===== src/rtl/proc_run_ctrl.sv =====
// proc_run_ctrl: run/halt/step/breakpoint controller for a single-cycle core
module proc_run_ctrl #(
  parameter int RST_CYCLES = 4,
  parameter int XLEN       = 32
) (
  input  logic            clk_in,
  input  logic            reset,
  input  logic            soft_rst,
  input  logic            run_req,
  input  logic            halt_req,
  input  logic            step_req,
  input  logic            bp_en,
  input  logic [XLEN-1:0] bp_addr,
  input  logic [XLEN-1:0] pc,
  output logic            core_en,
  output logic            core_rst,
  output logic [1:0]      state,
  output logic            halted,
  output logic            bp_hit,
  output logic            step_done,
  output logic [XLEN-1:0] cycle_cnt
);
  typedef enum logic [1:0] {S_RESET = 2'b00, S_HALT = 2'b01, S_RUN = 2'b10, S_STEP = 2'b11} state_t;
  localparam logic [7:0] RST_LOAD = 8'(RST_CYCLES - 1);
  state_t          state_q, state_d;
  logic [7:0]      rst_cnt_q, rst_cnt_d;
  logic            bp_mask_q, bp_mask_d;
  logic            bp_hit_q, bp_hit_d;
  logic            step_done_q, step_done_d;
  logic [XLEN-1:0] cycle_cnt_q, cycle_cnt_d;
  logic            bp_match;
  assign bp_match  = bp_en && (pc == bp_addr) && !bp_mask_q;
  assign core_en   = (state_q == S_RUN && !bp_match) || state_q == S_STEP;
  assign core_rst  = state_q == S_RESET;
  assign halted    = state_q == S_HALT;
  assign state     = state_q;
  assign bp_hit    = bp_hit_q;
  assign step_done = step_done_q;
  assign cycle_cnt = cycle_cnt_q;
  // Next-state logic; soft_rst overrides every state transition
  always_comb begin
    state_d   = state_q;
    rst_cnt_d = rst_cnt_q;
    bp_mask_d = bp_mask_q;
    bp_hit_d  = bp_hit_q;
    case (state_q)
      S_RESET: begin
        if (rst_cnt_q == 8'd0) state_d = S_HALT;
        else rst_cnt_d = rst_cnt_q - 8'd1;
      end
      S_HALT: begin
        if (step_req) state_d = S_STEP;
        else if (run_req) begin
          state_d   = S_RUN;
          bp_mask_d = 1'b1;
        end
        if (step_req || run_req) bp_hit_d = 1'b0;
      end
      S_RUN: begin
        bp_mask_d = 1'b0;
        if (bp_match) begin
          state_d  = S_HALT;
          bp_hit_d = 1'b1;
        end else if (halt_req) state_d = S_HALT;
      end
      S_STEP: state_d = S_HALT;
    endcase
    if (soft_rst) begin
      state_d   = S_RESET;
      rst_cnt_d = RST_LOAD;
      bp_mask_d = 1'b0;
      bp_hit_d  = 1'b0;
    end
  end
  // Step pulse and saturating committed-cycle counter
  always_comb begin
    step_done_d = state_q == S_STEP && !soft_rst;
    cycle_cnt_d = (soft_rst || state_q == S_RESET) ? '0 :
                  (core_en && cycle_cnt_q != '1) ? cycle_cnt_q + XLEN'(1) : cycle_cnt_q;
  end
  // State registers, forced to the reset sequence start by the async reset
  always_ff @(posedge clk_in or negedge reset) begin
    if (!reset) begin
      state_q     <= S_RESET;
      rst_cnt_q   <= RST_LOAD;
      bp_mask_q   <= 1'b0;
      bp_hit_q    <= 1'b0;
      step_done_q <= 1'b0;
      cycle_cnt_q <= '0;
    end else begin
      state_q     <= state_d;
      rst_cnt_q   <= rst_cnt_d;
      bp_mask_q   <= bp_mask_d;
      bp_hit_q    <= bp_hit_d;
      step_done_q <= step_done_d;
      cycle_cnt_q <= cycle_cnt_d;
    end
  end
endmodule

===== config.mk =====
export PLATFORM = ihp-sg13g2
export DESIGN_NAME = proc_run_ctrl
export DESIGN_NICKNAME = d
export VERILOG_FILES = /design/src/rtl/proc_run_ctrl.sv
export SDC_FILE = /design/constraint.sdc
export NUM_CORES = 1
export LEC_CHECK = 0
export BUFFER_PORTS_ARGS = -buffer_cell sg13g2_buf_4
export CAP_MARGIN = 20
export CORE_MARGIN = 17
export CORE_UTILIZATION = 53
export CTS_CLUSTER_SIZE = 4
export DETAILED_ROUTE_END_ITERATION = 8
export PLACE_DENSITY = 0.89
export SYNTH_ARGS = -nofsm -noshare
export SYNTH_HDL_FRONTEND = slang
export SYNTH_SLANG_ARGS = --single-unit
export TNS_END_PERCENT = 20

===== constraint.sdc =====
create_clock -name clk_in -period 1.68 [get_ports clk_in]
set_clock_uncertainty 0.1 [all_clocks]
set_input_delay 0.168 -clock clk_in [delete_from_list [all_inputs] [get_ports clk_in]]
set_output_delay 0.168 -clock clk_in [all_outputs]
set_load 0.02 [all_outputs]

==> flow_metrics.env, run 1 <==
export IMPL_setup_violations_final=0
export IMPL_floorplan_io_pins=110
export IMPL_crit_path_end_kind="register"
export IMPL_global_route_usage_total_pct=9.65
export IMPL_critical_path_startpoint_category="register"
export IMPL_max_clock_freq_ghz=0.639
export IMPL_starting_density_pct=55.9
export IMPL_port_buffers=109
export IMPL_place_detailed_instances=493
export IMPL_clock_latency_on_the_worst_skew_pair_ns=0.24
export IMPL_die_y_extent_um=137
export IMPL_finalWirelength_um=13100
export IMPL_totalPowerFinal_mw=2.64
export IMPL_synth_ff_type="sg13g2_dfrbpq_1"
export IMPL_postSynthNetCount=424
export IMPL_rows=26
export IMPL_placedInstanceArea_um2=7280
export IMPL_grt_remaining_overflow=0
export IMPL_power_per_cell_area_nw_per_um2=354
export IMPL_critical_path_max_fanout=7
export IMPL_layout_area_overhead_vs_synth_pct=32.3
export IMPL_cts_tree="done"
export IMPL_cell_types_with_the_largest_area_share_after_synthesis="sg13g2_dfrbpq_1 39%, sg13g2_nand4_1 6.0%, sg13g2_xnor2_1 5.4%"
export IMPL_die_area_um2=18800
export IMPL_cell_variety_after_synth=37
export IMPL_timing_final_crit_period_ns=1.56
export IMPL_globalplace_congestion=0.616
export IMPL_timing_setup_tns_ns=0
export IMPL_layoutNonFillerInstCount=508
export IMPL_proportion_of_layout_cells_with_a_drive_suffix_above_1_pct=28.0
export IMPL_seq_area_frac_synth_pct=39.1
export IMPL_timing_critical_path_arrival_ns=1.57
export IMPL_synth_area_per_cell_um2=16.0
export IMPL_worst_r2r_path_depth=7
export IMPL_reg2reg_from="cycle_cnt[7]"
export IMPL_antenna_found_initial=0
export IMPL_grt_pass1_vias=3240
export IMPL_design_core_area_um2=10100
export IMPL_antenna_violating_nets_post_route=0
export IMPL_synthDominantCellAreaShare_pct=39.1
export IMPL_vias_per_cell=6.26
export IMPL_drt_iter0_drc=184
export IMPL_status="complete, no violations"
export IMPL_drv_fanout=0
export IMPL_post_synth_instance_area_um2=5640
export IMPL_dr_total_vias=3180
export IMPL_final_max_slew_violation_count=0
export IMPL_max_clock_path_buffers=2
export IMPL_final_cell_area_um2=7460
export IMPL_hold_violations=0
export IMPL_floorplan_tapcells=0
export IMPL_design_final_nets=578
export IMPL_clkSinkCount=45
export IMPL_first_pass_grt_wire_length_um=21100
export IMPL_cts_buffers_inserted=9
export IMPL_timing_max_cap_violations=0
export IMPL_postLayoutCoreUtil_pct=73.9
export IMPL_regToRegSetupSlack_ns=0.12
export IMPL_static_leakage_power_nw=218
export IMPL_synthCells=353
export IMPL_antenna_cells_inserted=0
export IMPL_cts_htree_levels=3
export IMPL_yosysWarningCount=1
export IMPL_synth_most_common_cell="sg13g2_dfrbpq_1"
export IMPL_path_clk_slew_ns=0.04
export IMPL_worst_slew_margin_rel_pct=84.8
export IMPL_die_w_um=137
export IMPL_post_drt_wl_per_cell_um=25.8
export IMPL_cts_root_buf="sg13g2_buf_4"
export IMPL_worstSetupPathType="register to register"
export IMPL_grt_max_degree=9
export IMPL_worst_r2r_endpoint="cycle_cnt[19]"
export IMPL_rsz0062_at_grt="false"
export IMPL_crit_required_ns=1.69
export IMPL_synth_top_cells_by_count="45 x sg13g2_dfrbpq_1, 33 x sg13g2_o21ai_1, 31 x sg13g2_a21oi_1, 31 x sg13g2_nand4_1, 24 x sg13g2_or3_1"
export IMPL_synth_seq_cells=45
export IMPL_tightestPinTransition_ns=0.382
export IMPL_drcViolationCount=0
export IMPL_drt_pass1_iterations=4
export IMPL_synth_top_cell_by_area="sg13g2_dfrbpq_1"
export IMPL_hold_path_class="primary input to asynchronous set/reset pin"
export IMPL_hpwl_um=10900
export IMPL_vdd_drop_max_uv=4630
export IMPL_timing_final_crit_share_pct=93.1
==> layout by cell type (no fill, tap or decap), types with 3 or more instances in the layout <==
master,n
sg13g2_buf_4,119
sg13g2_dfrbpq_1,45
sg13g2_xor2_1,18
sg13g2_a21oi_2,7
sg13g2_and4_1,7
sg13g2_nor4_2,3
sg13g2_nor4_1,7
sg13g2_nand4_1,31
sg13g2_buf_1,49
sg13g2_o21ai_1,33
sg13g2_and3_1,3
sg13g2_nand2_1,9
sg13g2_inv_1,15
sg13g2_nor2_1,21
sg13g2_xnor2_1,21
sg13g2_nand3_1,16
sg13g2_nor3_1,6
sg13g2_nand2b_2,3
sg13g2_or3_1,24
sg13g2_and2_1,7
sg13g2_or4_1,4
sg13g2_buf_2,6
sg13g2_a21o_1,4
sg13g2_nand3b_1,5
sg13g2_a21oi_1,31
sg13g2_nand2b_1,4
==> final cells by class <==
cell class                      count  area (µm²)
Fill cell                         457        2640
Inverter                           12        65.3
Timing Repair Buffer              166        2020
Clock inverter                      3        16.3
Sequential cell                    45        2200
Clock buffer                        9         131
Multi-Input combinational cell    273        3020
==> routing by layer <==
metal / GRT usage [%] / routed length (µm)
Metal5: 0 / 0
Metal4: 0.0245 / 572
Metal2: 26.0 / 6990
Metal3: 14.1 / 5520
==> registers in the layout, summed over array words and instances (netlist names) <==
signal and flops:
bp_mask_q 1, step_done 1, rst_cnt_q 8, bp_hit 1, state 2, cycle_cnt 32
==> worst max-delay path by stage <==
| stage | from | endpoint | slack, ns | cells after the start |
|---|---|---|---|---|
| final | cycle_cnt[7] | cycle_cnt[19] | 0.12 | 7 |
| after global routing | cycle_cnt[20] | cycle_cnt[26] | 0.01 | 9 |
| after CTS | cycle_cnt[14] | cycle_cnt[10] | 0.02 | 8 |
| after detailed placement | pc[13] | cycle_cnt[28] | 0.009 | 9 |
| after global placement | pc[13] | cycle_cnt[4] | 0.04 | 9 |
| after floorplan | cycle_cnt[0] | cycle_cnt[1] | 0.18 | 8 |
==> cells by family (layout without fill, tap and decap cells) <==
group                     after synthesis  count (layout)  synth area share, %
DFF                                    45              45                 39.1
xor gates and xnor gates               39              39                 10.0
muxes                                   1               1                0.322
buffers and inverters                  35             190                 7.37
AOI/OAI and AO/OA                      77              77                 13.4
and+or+nand+nor                       156             156                 29.7
==> per-stage QoR <==
step                      setup WS, ns  hold WS, ns
after detailed placement       0.00862        0.179
after floorplan                  0.178        0.155
after global routing            0.0128       0.0304
after CTS                       0.0246       0.0425
after global placement          0.0446        0.166
final                            0.115       0.0452
==> where the power goes <==
group / switching, mW / internal (mW)
clock: 0.234 / 0.202
sequential: 0.0373 / 1.53
combinational: 0.348 / 0.283
==> critical path, cell delays in order (launching register included) <==
cell	delay, ns
sg13g2_dfrbpq_1	0.24
sg13g2_nand4_1	0.19
sg13g2_nor4_2	0.22
sg13g2_buf_1	0.20
sg13g2_nand4_1	0.15
sg13g2_nand2b_2	0.15
sg13g2_or3_1	0.14
sg13g2_a21oi_1	0.07
==> repair_timing <==
item | CTS | global route
hold buffers | 1 | 0
setup buffers | 0 | 2
resized for setup | 0 | 1
setup endpoints to repair | 0 | 24
endpoints found under the hold margin | 2 | 0
Note: power is estimated with default switching activity, not from simulation.
==> run 2: changes to the inputs <==
--- a/config.mk
+++ b/config.mk
@@ -8,10 +8,10 @@
 export BUFFER_PORTS_ARGS = -buffer_cell sg13g2_buf_4
 export CAP_MARGIN = 20
 export CORE_MARGIN = 17
-export CORE_UTILIZATION = 53
+export CORE_UTILIZATION = 48
 export CTS_CLUSTER_SIZE = 4
 export DETAILED_ROUTE_END_ITERATION = 8
-export PLACE_DENSITY = 0.89
+export PLACE_DENSITY = 0.85
 export SYNTH_ARGS = -nofsm -noshare
 export SYNTH_HDL_FRONTEND = slang
 export SYNTH_SLANG_ARGS = --single-unit
==> constraint.sdc (replaced) <==
create_clock -name clk_in -period 1.3 [get_ports clk_in]
set_clock_uncertainty 0.1 [all_clocks]
set_input_delay 0.13 -clock clk_in [delete_from_list [all_inputs] [get_ports clk_in]]
set_output_delay 0.13 -clock clk_in [all_outputs]
set_load 0.01 [all_outputs]
==> run 2 against run 1 <==
The flow now finishes with violations (negative setup slack); sequential power is 29% higher; flip-flop and latch count stayed put; fmax is 5.6% higher; cell area is 8.5% higher; critical path depth is 3 higher; final cell count is 11% higher; combinational power is 32% higher; setup slack worse by 0.30 ns; clock power is 43% higher; power is 32% higher; critical path type unchanged; largest cell class unchanged; largest power group unchanged.
==> flow_metrics.env, run 2 (same netlist as run 1, synthesis figures left out) <==
export IMPL_status="complete, but fails checks"
export IMPL_violations="negative setup slack"
export IMPL_die_area_um2=20300
export IMPL_timing_final_crit_period_ns=1.48
export IMPL_grt_max_degree=9
export IMPL_pnr_worst_setup_slack_ns=-0.181
export IMPL_vdd_drop_max_uv=7860
export IMPL_clock_latency_on_the_worst_skew_pair_ns=0.24
export IMPL_largest_register_ffs=32
export IMPL_worstSetupPathType="register to register"
export IMPL_timing_max_cap_violations=0
export IMPL_die_w_um=142
export IMPL_grt_remaining_overflow=0
export IMPL_drv_fanout=0
export IMPL_finalWirelength_um=14100
export IMPL_critical_path_startpoint_category="register"
export IMPL_static_leakage_power_nw=273
export IMPL_timing_setup_tns_ns=-4.46
export IMPL_antenna_found_initial=0
export IMPL_critical_path_max_fanout=5
export IMPL_globalplace_congestion=0.603
export IMPL_design_final_nets=629
export IMPL_final_cell_area_um2=8100
export IMPL_timing_final_crit_share_pct=114
export IMPL_port_buffers=109
export IMPL_final_cell_mix="125 x sg13g2_buf_4, 73 x sg13g2_buf_1, 34 x sg13g2_dfrbpq_1"
export IMPL_rsz0062_at_grt="true"
export IMPL_power_per_cell_area_nw_per_um2=431
export IMPL_rows=28
export IMPL_grt_pass1_vias=3393
export IMPL_antenna_cells_inserted=0
export IMPL_design_core_area_um2=11400
export IMPL_timing_critical_path_arrival_ns=1.49
export IMPL_drt_iter0_drc=260
export IMPL_dr_total_vias=3343
export IMPL_max_clock_freq_ghz=0.675
export IMPL_crit_required_ns=1.31
export IMPL_worst_slew_margin_rel_pct=84.3
export IMPL_floorplan_io_pins=110
export IMPL_hold_path_class="primary input to register"
export IMPL_proportion_of_layout_cells_with_a_drive_suffix_above_1_pct=34.1
export IMPL_placedInstanceArea_um2=7700
export IMPL_crit_path_end_kind="register"
export IMPL_cts_htree_levels=3
export IMPL_fillerInstances=532
export IMPL_drcViolationCount=0
export IMPL_vias_per_cell=5.94
export IMPL_starting_density_pct=49.3
export IMPL_path_clk_slew_ns=0.05
export IMPL_final_max_slew_violation_count=0
export IMPL_layout_area_overhead_vs_synth_pct=43.6
export IMPL_cts_buffers_inserted=9
export IMPL_layout_commonest_cell="sg13g2_buf_4"
export IMPL_clkSinkCount=45
export IMPL_hold_violations=0
export IMPL_tightestPinTransition_ns=0.393
export IMPL_antenna_violating_nets_post_route=0
export IMPL_post_drt_wl_per_cell_um=25.0
export IMPL_first_pass_grt_wire_length_um=22500
export IMPL_global_route_usage_total_pct=9.79
export IMPL_cts_tree="done"
export IMPL_floorplan_tapcells=0
export IMPL_setup_violations_final=34
export IMPL_die_y_extent_um=142
export IMPL_max_clock_path_buffers=2
export IMPL_hpwl_um=11600
export IMPL_drt_pass1_iterations=4
export IMPL_cts_root_buf="sg13g2_buf_4"
==> run 2: cell count changes in the layout (fill, tap and decap cells not counted), sizes merged <==
cell / delta
buf: +54
dlygate4sd3: +1
==> run 2: metal layers <==
metal | vias to the layer above | track usage (%) | wire, µm
Metal1 | 1742 | - | -
Metal2 | 1488 | 26.9 | 7800
Metal3 | 113 | 13.7 | 5690
Metal4 | 0 | 0.0458 | 609
Metal5 | - | 0 | 0
==> run 2: path summary, 6_finish.rpt <==
path                               startpoint       endpoint  slack, ns  depth (start not counted)
worst max register to register  cycle_cnt[15]  cycle_cnt[28]      -0.18                         10
min in group asynchronous               reset   rst_cnt_q[5]       0.36                          2
max in group asynchronous               reset  cycle_cnt[15]       0.34                          4
worst max-delay path            cycle_cnt[15]  cycle_cnt[28]      -0.18                         10
worst min register to register   rst_cnt_q[7]   rst_cnt_q[7]       0.21                          2
worst min-delay path                 halt_req       state[1]       0.04                          3
==> run 2: area by class of cell <==
class / instances / area [µm²] / share of cell area [%]
Multi-Input combinational cell: 273 / 3080 / 38.1
Timing Repair Buffer: 217 / 2550 / 31.5
Sequential cell: 45 / 2220 / 27.5
Clock buffer: 13 / 160 / 1.97
Inverter: 12 / 65.3 / 0.807
Clock inverter: 3 / 16.3 / 0.202
==> run 2: critical path: stages (launching register included) <==
cell             delay (ns)
sg13g2_dfrbpq_2        0.20
sg13g2_nand4_1         0.12
sg13g2_buf_2           0.11
sg13g2_nor4_2          0.12
sg13g2_buf_2           0.14
sg13g2_nand4_1         0.12
sg13g2_buf_2           0.13
sg13g2_buf_4           0.09
sg13g2_nand4_1         0.07
sg13g2_o21ai_1         0.08
sg13g2_a21oi_1         0.08
==> run 2: per-stage QoR <==
stage	util (%)	setup WS (ns)	instances	hold slack (ns)	total power, mW
6_report	70.8	-0.181	563	0.0366	3.49
3_3_place_gp	67.3	-0.238	534	0.166	2.82
5_1_grt	70.8	-0.315	563	0.0293	3.65
2_1_floorplan	-	-0.0877	353	0.127	2.48
3_5_place_dp	67.3	-0.277	534	0.180	2.86
4_1_cts	69.9	-0.170	556	0.0319	3.49
==> run 2: power by group <==
part / internal (mW) / switching (mW) / total [mW]
clock: 0.296 / 0.327 / 0.623
combinational: 0.386 / 0.450 / 0.836
sequential: 1.99 / 0.0435 / 2.03
total: 2.67 / 0.821 / 3.49
==> run 2: repair_timing <==
| item | 4_1_cts | 5_1_grt |
|---|---|---|
| hold endpoints to repair | 4 | 0 |
| hold buffers | 2 | 0 |
| setup buffers | 4 | 7 |
| gates cloned | 0 | 0 |
| gates resized for setup | 9 | 15 |
| setup endpoints to repair | 36 | 42 |
| pin swaps | 12 | 13 |
